File: src/rtl/rangefinder_sopc_cpu_oci_dct_packer_if.sv
// Trace-symbol in / frame out bundle for the OCI DCT packer, plus the
// live accumulator and drop-status taps.
interface rangefinder_sopc_cpu_oci_dct_packer_if #(
  parameter int unsigned SLOTS  = 15,
  parameter int unsigned DROP_W = 8
);
  localparam int unsigned AccW = 2 * SLOTS;
  localparam int unsigned CntW = $clog2(SLOTS + 1);

  logic              sym_valid;
  logic [1:0]        sym_data;
  logic              flush;
  logic              frame_ready;
  logic              frame_valid;
  logic [AccW-1:0]   frame_data;
  logic [CntW-1:0]   frame_count;
  logic [AccW-1:0]   dct_buffer;
  logic [CntW-1:0]   dct_count;
  logic              overflow;
  logic [DROP_W-1:0] drop_count;

  modport master (
    output sym_valid, sym_data, flush, frame_ready,
    input  frame_valid, frame_data, frame_count, dct_buffer, dct_count, overflow, drop_count
  );

  modport slave (
    input  sym_valid, sym_data, flush, frame_ready,
    output frame_valid, frame_data, frame_count, dct_buffer, dct_count, overflow, drop_count
  );
endinterface

File: src/rtl/rangefinder_sopc_cpu_oci_dct_packer.sv
// Packs 2-bit trace symbols into SLOTS-symbol frames held in a one-entry
// output register; flush emits a partial frame, blocked symbols are counted.
module rangefinder_sopc_cpu_oci_dct_packer #(
  parameter int unsigned SLOTS  = 15,
  parameter int unsigned DROP_W = 8
) (
  input logic clk,
  input logic reset,
  rangefinder_sopc_cpu_oci_dct_packer_if.slave bus
);
  localparam int unsigned AccW = 2 * SLOTS;
  localparam int unsigned CntW = $clog2(SLOTS + 1);
  localparam logic [CntW-1:0] Full = CntW'(SLOTS);

  logic [AccW-1:0]   r_acc, w_acc_d;
  logic [CntW-1:0]   r_acc_count, w_acc_count_d;
  logic              r_flush_pend, w_flush_pend_d;
  logic              r_frame_valid, w_frame_valid_d;
  logic [AccW-1:0]   r_frame_data, w_frame_data_d;
  logic [CntW-1:0]   r_frame_count, w_frame_count_d;
  logic              r_overflow, w_overflow_d;
  logic [DROP_W-1:0] r_drop_count, w_drop_count_d;

  logic w_out_free, w_acc_full, w_acc_nonempty, w_transfer, w_accept, w_drop;

  // Transfer depends only on registered state, so it never waits on this cycle's symbol.
  assign w_out_free     = ~r_frame_valid | bus.frame_ready;
  assign w_acc_full     = (r_acc_count == Full);
  assign w_acc_nonempty = (r_acc_count != '0);
  assign w_transfer     = w_out_free & (w_acc_full | (r_flush_pend & w_acc_nonempty));
  assign w_accept       = bus.sym_valid & (~w_acc_full | w_transfer);
  assign w_drop         = bus.sym_valid & ~w_accept;

  always_comb begin
    w_acc_d         = r_acc;
    w_acc_count_d   = r_acc_count;
    w_frame_valid_d = r_frame_valid;
    w_frame_data_d  = r_frame_data;
    w_frame_count_d = r_frame_count;
    w_overflow_d    = r_overflow;
    w_drop_count_d  = r_drop_count;
    w_flush_pend_d  = bus.flush | (r_flush_pend & ~w_transfer & w_acc_nonempty);

    if (w_transfer) begin
      w_frame_valid_d = 1'b1;
      w_frame_data_d  = r_acc;
      w_frame_count_d = r_acc_count;
      w_acc_d         = '0;
      w_acc_count_d   = '0;
      if (w_accept) begin
        w_acc_d[1:0]  = bus.sym_data;
        w_acc_count_d = CntW'(1);
      end
    end else begin
      if (r_frame_valid && bus.frame_ready) begin
        w_frame_valid_d = 1'b0;
      end
      if (w_accept) begin
        for (int k = 0; k < int'(SLOTS); k++) begin
          if (r_acc_count == CntW'(k)) begin
            w_acc_d[2*k +: 2] = bus.sym_data;
          end
        end
        w_acc_count_d = r_acc_count + CntW'(1);
      end
    end

    if (w_drop) begin
      w_overflow_d = 1'b1;
      if (r_drop_count != '1) begin
        w_drop_count_d = r_drop_count + DROP_W'(1);
      end
    end
  end

  always_ff @(posedge clk) begin
    if (reset) begin
      r_acc         <= '0;
      r_acc_count   <= '0;
      r_flush_pend  <= 1'b0;
      r_frame_valid <= 1'b0;
      r_frame_data  <= '0;
      r_frame_count <= '0;
      r_overflow    <= 1'b0;
      r_drop_count  <= '0;
    end else begin
      r_acc         <= w_acc_d;
      r_acc_count   <= w_acc_count_d;
      r_flush_pend  <= w_flush_pend_d;
      r_frame_valid <= w_frame_valid_d;
      r_frame_data  <= w_frame_data_d;
      r_frame_count <= w_frame_count_d;
      r_overflow    <= w_overflow_d;
      r_drop_count  <= w_drop_count_d;
    end
  end

  assign bus.frame_valid = r_frame_valid;
  assign bus.frame_data  = r_frame_data;
  assign bus.frame_count = r_frame_count;
  assign bus.dct_buffer  = r_acc;
  assign bus.dct_count   = r_acc_count;
  assign bus.overflow    = r_overflow;
  assign bus.drop_count  = r_drop_count;
endmodule

File: src/flat_wrapper.sv
// flat-port wrapper written by rule: the top's interface ports become plain ports
module rangefinder_sopc_cpu_oci_dct_packer_flat 
#(
  parameter int unsigned SLOTS  = 15,
  parameter int unsigned DROP_W = 8
)
  (clk, reset, bus_sym_valid, bus_sym_data, bus_flush, bus_frame_ready, bus_frame_valid, bus_frame_data, bus_frame_count, bus_dct_buffer, bus_dct_count, bus_overflow, bus_drop_count);
  rangefinder_sopc_cpu_oci_dct_packer_if #(.SLOTS(SLOTS), .DROP_W(DROP_W)) bus_i ();
  input logic clk;
  input logic reset;
  input wire logic [$bits(bus_i.sym_valid)-1:0] bus_sym_valid;
  input wire logic [$bits(bus_i.sym_data)-1:0] bus_sym_data;
  input wire logic [$bits(bus_i.flush)-1:0] bus_flush;
  input wire logic [$bits(bus_i.frame_ready)-1:0] bus_frame_ready;
  output wire logic [$bits(bus_i.frame_valid)-1:0] bus_frame_valid;
  output wire logic [$bits(bus_i.frame_data)-1:0] bus_frame_data;
  output wire logic [$bits(bus_i.frame_count)-1:0] bus_frame_count;
  output wire logic [$bits(bus_i.dct_buffer)-1:0] bus_dct_buffer;
  output wire logic [$bits(bus_i.dct_count)-1:0] bus_dct_count;
  output wire logic [$bits(bus_i.overflow)-1:0] bus_overflow;
  output wire logic [$bits(bus_i.drop_count)-1:0] bus_drop_count;
  assign bus_i.sym_valid = bus_sym_valid;
  assign bus_i.sym_data = bus_sym_data;
  assign bus_i.flush = bus_flush;
  assign bus_i.frame_ready = bus_frame_ready;
  assign bus_frame_valid = bus_i.frame_valid;
  assign bus_frame_data = bus_i.frame_data;
  assign bus_frame_count = bus_i.frame_count;
  assign bus_dct_buffer = bus_i.dct_buffer;
  assign bus_dct_count = bus_i.dct_count;
  assign bus_overflow = bus_i.overflow;
  assign bus_drop_count = bus_i.drop_count;
  rangefinder_sopc_cpu_oci_dct_packer #(.SLOTS(SLOTS), .DROP_W(DROP_W)) u_core (.clk(clk), .reset(reset), .bus(bus_i));
endmodule
File: config.mk
export PLATFORM = asap7
export DESIGN_NAME = rangefinder_sopc_cpu_oci_dct_packer_flat
export DESIGN_NICKNAME = d
export VERILOG_FILES = /design/src/rtl/rangefinder_sopc_cpu_oci_dct_packer_if.sv /design/src/rtl/rangefinder_sopc_cpu_oci_dct_packer.sv /design/src/flat_wrapper.sv
export SDC_FILE = /design/constraint.sdc
export NUM_CORES = 1
export LEC_CHECK = 0
export ABC_AREA = 1
export BUFFER_PORTS_ARGS = -buffer_cell BUFx4_ASAP7_75t_R
export CAP_MARGIN = 20
export CORE_MARGIN = 3
export CORE_UTILIZATION = 50
export CORNER = TC
export DETAILED_ROUTE_END_ITERATION = 8
export PLACE_DENSITY = 0.8
export RECOVER_POWER = 100
export REMOVE_ABC_BUFFERS = 1
export SYNTH_ARGS = -nofsm -noshare
export SYNTH_HDL_FRONTEND = slang
export SYNTH_SLANG_ARGS = --single-unit
File: constraint.sdc
# times in ps, capacitances in fF
create_clock -name clk -period 410 [get_ports clk]
set_clock_uncertainty 15 [all_clocks]
set_input_delay 41 -clock clk [delete_from_list [all_inputs] [get_ports clk]]
set_output_delay 41 -clock clk [all_outputs]
set_load 1 [all_outputs]
; After elaboration in Yosys (flattened, before gate mapping)
; Cells that the tools add are included.
[word_totals]
elab_cells = 86
input_bits = 7
output_inout_bits = 78
ff_bits = 79
[classes]
n_reduce_logical = 23
eq_ne = 16
n_addsub = 2
n_mux = 9
bitwise_logic = 14
[ops]
columns = op, count
row1 = "4-bit == test, second input constant", 8
row2 = 2-bit AND reduction, 16
row3 = "4-bit by 3-bit == test with 1-bit output, second input constant", 4
row4 = "8-bit by 1-bit adder with 8-bit output, second input constant", 1
row5 = "4-bit by 2-bit == test with 1-bit output, second input constant", 2
row6 = 2-bit 2-to-1 mux, 4
row7 = 4-bit 2-to-1 mux, 2
row8 = "8-bit inequality test, second input constant", 1
row9 = 1-bit bitwise AND, 6
row10 = 2-bit nonzero test, 3
row11 = "4-bit by 1-bit adder with 4-bit output, second input constant", 1
row12 = "4-bit by 1-bit == test with 1-bit output, second input constant", 1
row13 = 4-bit zero test, 1
row14 = 1-bit inverter, 4
row15 = 1-bit bitwise OR, 4
row16 = 4-bit nonzero test, 1
row17 = 1-bit 2-to-1 mux, 3
row18 = 2-bit OR reduction, 1
row19 = 1-bit logical AND, 1

; Depth between registers and ports, before layout
; Gate-level depths: netlist (run 1).
[depth]
word_depth = 9
mapped_depth = 8
depth_no_buf = 7

; Least setup slack after synthesis (run 1)
; No wires, ideal clock.
[synth_path]
path_kind = register to register
startpoint = register u_core.r_acc_count[2], in the netlist u_core.bus.dct_count[2]
endpoint = register u_core.r_frame_data[17], in the netlist u_core.bus.frame_data[17]
synth_period_minus_slack_ps = 277.4
path_buffers = 2
arrival_ps = 241.3
setup_time_ps = 21.2
stages_incl_launch_ff = 8
slack_ps = 132.6
required_ps = 373.8
path_cell_list = DFFHQNx1 BUFx4f NAND2x1 OAI21x1 AOI21x1 INVx2 BUFx2 AOI21x1
[synth_via]
elab_chain_len = 4
word_cells_on_any_way = 5
cone_classes = eq/ne (1) / bitwise (3) / reduce/logical (1)
[synth_lines]
columns = item, line_no
row1 = start: declaration, rangefinder_sopc_cpu_oci_dct_packer.sv:16  ; logic [CntW-1:0] r_acc_count, w_acc_count_d;
row2 = start signal: assignment, rangefinder_sopc_cpu_oci_dct_packer.sv:88  ; r_acc_count <= w_acc_count_d;
row3 = 4-bit nonzero test, rangefinder_sopc_cpu_oci_dct_packer.sv:29  ; assign w_acc_nonempty = (r_acc_count != '0);
row4 = 1-bit bitwise AND, rangefinder_sopc_cpu_oci_dct_packer.sv:30  ; assign w_transfer = w_out_free & (w_acc_full | (r_flush_pend & w_acc_nonempty));
row5 = 1-bit bitwise OR *, rangefinder_sopc_cpu_oci_dct_packer.sv:30
row6 = 1-bit bitwise AND *, rangefinder_sopc_cpu_oci_dct_packer.sv:30
row7 = end signal: assignment, rangefinder_sopc_cpu_oci_dct_packer.sv:91  ; r_frame_data <= w_frame_data_d;
row8 = end: declaration, rangefinder_sopc_cpu_oci_dct_packer.sv:19  ; logic [AccW-1:0] r_frame_data, w_frame_data_d;
; Mark *: on every way between the ends. The rest lies on a longest branch, timed or not.
; A chain may end at the register's enable or synchronous reset.

; Worst setup path after layout (run 1)
[layout_path]
startpoint = register u_core.r_acc_count[3], in the netlist u_core.bus.dct_count[3]
endpoint = register u_core.r_frame_data[15], in the netlist u_core.bus.frame_data[15]
; The elaborated chain is that of the path after synthesis.

==> summary.txt, run 1 <==
======================================================================================================
Status .................................................................................. complete, no violations
Maximum single-stage delay on the critical path .........................................        99 ps
M2 wire length ..........................................................................       417 um
Synth Warn # ............................................................................            1
Via count of the first global-routing pass ..............................................         3438
Die boundary width ......................................................................     16.33 um
Flip-flop and latch count after synthesis ...............................................           79
Synthesized netlist cell count ..........................................................          412
Most numerous cell on the critical path ................................................. AOI21x1_ASAP7_75t_R
Core area ...............................................................................    102.5 um2
RSZ-0062 raised after global routing ....................................................        false
Wire length of the first global-routing pass ............................................      1780 um
Worst-skew pair later-pin latency .......................................................        66 ps
Sequential cell area ....................................................................    23.04 um2
# resized after CTS .....................................................................            0
Via/cell ratio ..........................................................................        6.267
Sort of element at the end of the critical path .........................................     register
Routability-driven placement congestion ratio ...........................................       0.5261
Post-route standard cell area excluding fillers .........................................    64.25 um2
Effective utilization at floorplan ......................................................       0.5201
Count of input and output buffers .......................................................           84
Number of sinks driven by the clock tree ................................................           79
Routed length on M4 .....................................................................       150 um
Reg power frac ..........................................................................        0.545
Clock network fraction of design power ..................................................        0.324
Sequential area share after synthesis ...................................................       0.4322
Layout area overhead ....................................................................       20.54%
Library cell used as clock root buffer .................................................. BUFx2_ASAP7_75t_R
Kind of critical path ...................................................................      reg2reg
Layout filler cell count ................................................................          570
Global-route usage over all layers ......................................................      0.05222
Period utilization ......................................................................       0.9046
Pleak ...................................................................................     60.43 nW
Number of max-cap violations ............................................................            0
Critical Path AT ........................................................................       418 ps
Die footprint ...........................................................................    266.5 um2
Worst slew margin relative to its limit .................................................       0.5146
Number of levels the H-tree was split into ..............................................            3
Number of search-and-repair iterations in the first detailed-routing pass ...............            3
CTS tree ................................................................................        built
DRC marker count from the first detailed-route iteration ................................           92
Mean instance size in the synthesized netlist ...........................................   0.1294 um2
Final-layout worst hold slack ...........................................................     3.053 ps
Clock transition at the register clock pins on the worst setup and hold paths after CTS .        41 ps
Logic gate share of total power .........................................................        0.131
Net switching power .....................................................................     116.1 uW
Congestion Overflow GR ..................................................................            0
Number of nets with antenna violations after detailed routing ...........................            0
Total clock buffers created by CTS ......................................................            9
Routed M3 length ........................................................................       522 um
Crit Path Max Fanout ....................................................................           14
Worst slew pin tran .....................................................................     155.3 ps
Share of total power consumed by net switching ..........................................       0.2580
Placed cell area ........................................................................    62.53 um2
Number of hold-slack violations in the final timing report ..............................            0
Total power draw ........................................................................     449.9 uW
Antenna cell count ......................................................................            0
Critical Path, Cell by Cell ............................................................. NOR2x1, NAND2x2, AOI21x1, INVx1, BUFx3, AOI21x1
Share of layout cells above drive strength 1 ............................................       0.2440
Post-synthesis cell type count ..........................................................           23
Req. time, crit path ....................................................................       457 ps
Sort of element at the start of the critical path .......................................     register
Die Height ..............................................................................     16.33 um
Multi-input gate area in the final layout ...............................................    24.35 um2
Final worst path period need ............................................................     370.9 ps
Clk buf depth ...........................................................................            2
Nets@finish .............................................................................          499
Type of the worst min-delay path ........................................................       in2reg
Final setup violation count .............................................................            0
Post-CTS setup repair buffer count ......................................................            0
Internal Power ..........................................................................     333.8 uW
Netlist area before placement ...........................................................    53.30 um2
Power Dens Cells ........................................................................  7002 mW/mm2
Hold Buf Count CTS ......................................................................            1
Highest clock rate ......................................................................     2696 MHz
Number of remaining DRC errors ..........................................................            0
Total number of placement rows ..........................................................           37
Routed len/inst .........................................................................     2.004 um
Via count ...............................................................................         3572
Total wirelength of the detailed-routed design ..........................................      1142 um
Worst vdd ir ............................................................................     2.788 mV
Count of pins over their slew limit .....................................................            0
Maximum number of pins on one net before global-route repair ............................           44
Worst path slowest cell ................................................................. DFFHQNx1_ASAP7_75t_R
Top-level port count ....................................................................           85
Detailed-placement wirelength estimate ..................................................       896 um
======================================================================================================
-- per-stage QoR --
step,cells,setup WS (ps),util,TNS (ps)
2_1_floorplan,391,-91.11,-,-1299
3_3_place_gp,553,91.13,0.6101,0
3_5_place_dp,553,81.85,0.6101,0
4_1_cts,569,73.91,0.6272,0
5_1_grt,570,28.31,0.6269,0
6_report,570,39.12,0.6269,0
-- synth_stat cells, drive strengths merged --
master | count | area (um2)
AND2 | 5 | 0.4374
AND3 | 12 | 1.050
AND4 | 3 | 0.3062
AO21 | 34 | 2.974
AOI21 | 48 | 5.599
AOI211 | 26 | 4.549
BUF | 21 | 1.910
DFFHQN | 79 | 23.04
INV | 89 | 3.951
NAND2 | 22 | 1.983
NAND3 | 4 | 0.6415
NOR2 | 48 | 4.316
NOR3 | 1 | 0.1604
OA21 | 5 | 0.5103
OAI21 | 12 | 1.400
XOR2 | 3 | 0.4811
-- cells in the final DEF, fill, tap and decap left out --
cell	n
BUFx24_ASAP7_75t_R	1
XOR2x2_ASAP7_75t_R	3
AND3x1_ASAP7_75t_R	12
OA21x2_ASAP7_75t_R	5
BUFx6f_ASAP7_75t_R	1
NOR3x1_ASAP7_75t_R	1
BUFx4f_ASAP7_75t_R	2
AOI21x1_ASAP7_75t_R	48
AO21x1_ASAP7_75t_R	34
AND2x2_ASAP7_75t_R	5
BUFx2_ASAP7_75t_R	14
NAND2x1_ASAP7_75t_R	21
BUFx3_ASAP7_75t_R	1
BUFx10_ASAP7_75t_R	1
NAND3x1_ASAP7_75t_R	4
NOR2x2_ASAP7_75t_R	1
INVx3_ASAP7_75t_R	1
NOR2x1_ASAP7_75t_R	47
NAND2x2_ASAP7_75t_R	1
INVx4_ASAP7_75t_R	1
DFFHQNx1_ASAP7_75t_R	79
BUFx4_ASAP7_75t_R	84
AOI211x1_ASAP7_75t_R	26
AND4x1_ASAP7_75t_R	3
INVx1_ASAP7_75t_R	88
OAI21x1_ASAP7_75t_R	12
-- registers in the layout (all words and copies together) (netlist names) --
name	cells
u_core.bus.frame_valid	1
u_core.bus.dct_buffer	30
u_core.bus.overflow	1
u_core.bus.dct_count	4
u_core.bus.frame_data	30
u_core.r_flush_pend	1
u_core.bus.frame_count	4
u_core.bus.drop_count	8
-- cells by family after synthesis --
| kind of cell | synth area share |
|---|---|
| and+or+nand+nor | 0.1668 |
| buffers and inverters | 0.1100 |
| DFF | 0.4322 |
| xor gates and xnor gates | 0.009026 |
| AOI/OAI and AO/OA | 0.2820 |
-- routing by layer --
| layer | part of all wire | track usage |
|---|---|---|
| M2 | 0.37 | 0.1048 |
| M3 | 0.46 | 0.1003 |
| M4 | 0.13 | 0.03236 |
| M5 | 0.045 | 0.01793 |
| M6 | 0 | 0 |
| M7 | 0 | 0 |
-- power by group through the flow --
stage | combinational, mW | sequential [mW] | clock [mW]
after global routing | 0.0629 | 0.246 | 0.154
final | 0.0588 | 0.245 | 0.146
after floorplan | 0.0366 | 0.255 | 0
after detailed placement | 0.0599 | 0.256 | 0
after CTS | 0.0602 | 0.245 | 0.147
after global placement | 0.0592 | 0.256 | 0
-- area by class of cell --
type | instances | share of cell area
multi-input cells | 223 | 0.3789
well taps | 74 | 0.03358
inverters | 89 | 0.06127
clock inverters | 1 | 0.001135
flip-flops and latches | 79 | 0.3585
clock buffers | 14 | 0.02496
repair buffers | 90 | 0.1416
-- critical path: cells and delay by family (launching register included) --
kind	cells	cell delay, ps
AO/OA/AOI/OAI	2	38
buffers and inverters	2	132
flip-flops	1	99
AND/OR/NAND/NOR	2	78
-- path summary, 6_finish.rpt --
check	start	end	slack, ps	cells after the start
worst max-delay path	u_core.bus.dct_count[3]	u_core.bus.frame_data[15]	39	6
worst min-delay path	reset	u_core.bus.drop_count[4]	3	2
worst max register to register	u_core.bus.dct_count[3]	u_core.bus.frame_data[15]	39	6
worst min register to register	u_core.bus.frame_data[16]	u_core.bus.frame_data[16]	36	1
(Power assumes the default switching activity.)
==> run 2: changes to the inputs <==
--- a/config.mk
+++ b/config.mk
@@ -9,10 +9,10 @@
 export BUFFER_PORTS_ARGS = -buffer_cell BUFx4_ASAP7_75t_R
 export CAP_MARGIN = 20
 export CORE_MARGIN = 3
-export CORE_UTILIZATION = 50
+export CORE_UTILIZATION = 39
 export CORNER = TC
 export DETAILED_ROUTE_END_ITERATION = 8
-export PLACE_DENSITY = 0.8
+export PLACE_DENSITY = 0.66
 export RECOVER_POWER = 100
 export REMOVE_ABC_BUFFERS = 1
 export SYNTH_ARGS = -nofsm -noshare
==> constraint.sdc (replaced) <==
# times in ps, capacitances in fF
create_clock -name clk -period 371 [get_ports clk]
set_clock_uncertainty 15 [all_clocks]
set_input_delay 37.1 -clock clk [delete_from_list [all_inputs] [get_ports clk]]
set_output_delay 37.1 -clock clk [all_outputs]
set_load 1 [all_outputs]
==> run 2 against run 1 <==
  * Power up 8.6%
  * Register-to-register slack worse by 4 ps
  * Sequential share of layout area is 0.14 points lower
  * Via count shrank 2.0%
  * Critical path type unchanged
  * Critical endpoint is now u_core.bus.frame_data[17]
  * Largest cell class unchanged
==> summary.txt, run 2 (synthesis results as in run 1) <==
======================================================================================================
Total power draw ........................................................................     488.5 uW
Nets@finish .............................................................................          500
Number of nets with antenna violations after detailed routing ...........................            0
Top-level port count ....................................................................           85
Via count ...............................................................................         3501
Worst-skew pair later-pin latency .......................................................        63 ps
Maximum single-stage delay on the critical path .........................................        84 ps
Layout area overhead ....................................................................       21.01%
Wire length of the first global-routing pass ............................................      1839 um
Number of placed instances with taps included ...........................................          564
Final setup violation count .............................................................            0
Share of total power consumed by net switching ..........................................       0.2539
Cell family with most CP delay ..........................................................   flip-flops
Highest clock rate ......................................................................     2980 MHz
Clk buf depth ...........................................................................            2
Maximum number of pins on one net before global-route repair ............................           44
Die footprint ...........................................................................    312.9 um2
Final worst path period need ............................................................     335.6 ps
Internal Power ..........................................................................     364.5 uW
Detailed-placement wirelength estimate ..................................................     929.3 um
Worst vdd ir ............................................................................     2.319 mV
Sort of element at the end of the critical path .........................................     register
Routed M3 length ........................................................................       525 um
Setup tns final .........................................................................         0 ps
Via count of the first global-routing pass ..............................................         3371
Effective utilization at floorplan ......................................................       0.4030
Worst path slowest cell ................................................................. DFFHQNx1_ASAP7_75t_R
FF-to-FF Start .......................................................................... u_core.bus.dct_count[0]
Crit path setup slack, layout ...........................................................     35.38 ps
Critical Path AT ........................................................................       371 ps
Status .................................................................................. complete, no violations
Power Dens Cells ........................................................................  7574 mW/mm2
Number of standard cells in the layout, taps in and fillers out .........................          582
Worst slew margin relative to its limit .................................................       0.5138
Global-route usage over all layers ......................................................      0.04618
Count of cells along the worst register-to-register path ................................            6
Antenna cell count ......................................................................            0
Post-CTS setup repair buffer count ......................................................            0
Congestion Overflow GR ..................................................................            0
Library cell used as clock root buffer .................................................. BUFx4_ASAP7_75t_R
RSZ-0062 raised after global routing ....................................................        false
Req. time, crit path ....................................................................       406 ps
Net switching power .....................................................................     124.0 uW
Number of max-cap violations ............................................................            0
Clock transition at the register clock pins on the worst setup and hold paths after CTS .        24 ps
Type of the worst min-delay path ........................................................       in2reg
Critical Path, Cell by Cell ............................................................. NOR2x1, NAND2x2, AOI21x1, BUFx2, AO21x1, AOI21x1
Placed cell area ........................................................................    62.91 um2
Total number of placement rows ..........................................................           42
Clock network fraction of design power ..................................................        0.310
Setup slack of the most critical reg-to-reg path ........................................        35 ps
Most numerous cell on the critical path ................................................. AOI21x1_ASAP7_75t_R
Reg power frac ..........................................................................        0.556
Kind of critical path ...................................................................      reg2reg
Pleak ...................................................................................     60.31 nW
Sort of element at the start of the critical path .......................................     register
Core area ...............................................................................    132.3 um2
DRC marker count from the first detailed-route iteration ................................           71
Worst slew pin tran .....................................................................     155.6 ps
Worst Hold Path Cells ...................................................................            3
Period utilization ......................................................................       0.9046
Count of pins over their slew limit .....................................................            0
Routed len/inst .........................................................................     2.026 um
Die boundary width ......................................................................     17.69 um
Die Height ..............................................................................     17.69 um
Post-route standard cell area excluding fillers .........................................    64.50 um2
CTS tree ................................................................................        built
Total wirelength of the detailed-routed design ..........................................      1179 um
Hold worst-path end ..................................................................... u_core.bus.frame_valid
Share of layout cells above drive strength 1 ............................................       0.2490
CP bufs+invs ............................................................................            1
Number of remaining DRC errors ..........................................................            0
Number of search-and-repair iterations in the first detailed-routing pass ...............            4
Endpoint of the worst-slack reg-to-reg timing path ...................................... u_core.bus.frame_data[17]
Logic gate share of total power .........................................................        0.133
Total clock buffers created by CTS ......................................................            9
Hold Startpoint ......................................................................... bus_frame_ready
Routed length on M4 .....................................................................       121 um
M2 wire length ..........................................................................       473 um
DP Worst Slack ..........................................................................     56.06 ps
Count of input and output buffers .......................................................           84
Crit Path Max Fanout ....................................................................           24
Number of hold-slack violations in the final timing report ..............................            0
Leading cell types in the layout, fill and taps excluded ................................ 93 x BUFx4_ASAP7_75t_R, 87 x INVx1_ASAP7_75t_R, 79 x DFFHQNx1_ASAP7_75t_R
Routability-driven placement congestion ratio ...........................................       0.5596
Top Metal Used ..........................................................................           M5
Number of levels the H-tree was split into ..............................................            3
Most frequent standard cell in the layout excluding fill and tap cells .................. BUFx4_ASAP7_75t_R
Number of sinks driven by the clock tree ................................................           79
Via/cell ratio ..........................................................................        6.015
======================================================================================================
==> run 2: worst min-delay path, cell delays in order <==
cell and delay [ps]:
BUFx4_ASAP7_75t_R 19, NOR2x1_ASAP7_75t_R 16, OA21x2_ASAP7_75t_R 27
==> run 2: how the worst max path moves through the flow <==
stage / startpoint / to / slack, ps / cells after the start
2_1_floorplan: u_core.bus.dct_count[3] / u_core.bus.dct_buffer[0] / -130 / 7
3_3_place_gp: u_core.bus.dct_count[0] / u_core.bus.frame_data[4] / 62 / 6
3_5_place_dp: u_core.bus.dct_count[0] / u_core.bus.frame_data[11] / 56 / 6
4_1_cts: u_core.bus.dct_count[0] / u_core.bus.frame_data[11] / 54 / 6
5_1_grt: u_core.bus.dct_count[0] / u_core.bus.frame_data[9] / 22 / 6
6_report: u_core.bus.dct_count[0] / u_core.bus.frame_data[17] / 35 / 6
==> run 2: cell type report <==
class                           count  area [um2]
Tap cell                           84       2.449
Timing Repair Buffer               91       9.156
Sequential cell                    79       23.04
Multi-Input combinational cell    223       24.35
Clock buffer                       16       1.560
Inverter                           89       3.951
Fill cell                         686       67.77
==> run 2: layer usage <==
metal | vias to the layer above | GRT usage
M3 | 137 | 0.08342
M1 | 1465 | -
M4 | 49 | 0.02775
M2 | 1850 | 0.09674
M7 | - | 0
M6 | 0 | 0
M5 | 0 | 0.01889
==> run 2: per-stage QoR <==
stage | utilization | hold slack (ps)
3_3_place_gp | 0.4756 | 37.75
6_report | 0.4877 | 7.419
3_5_place_dp | 0.4756 | 38.23
2_1_floorplan | - | 16.81
5_1_grt | 0.4877 | 3.001
4_1_cts | 0.4880 | 1.984
==> run 2: power groups by stage <==
stage	Sequential [mW]	Combinational, mW	Clock, mW
after detailed placement	0.283	0.0662	0
after global routing	0.272	0.0695	0.161
after global placement	0.283	0.0659	0
final	0.272	0.0651	0.152
after floorplan	0.282	0.0405	0
after CTS	0.272	0.0665	0.154
==> run 2: repair_timing <==
action | 4_1_cts | 5_1_grt
resized for setup | 0 | 0
hold buffers | 1 | 1
setup endpoints to repair | 0 | 0
hold endpoints to repair | 1 | 1
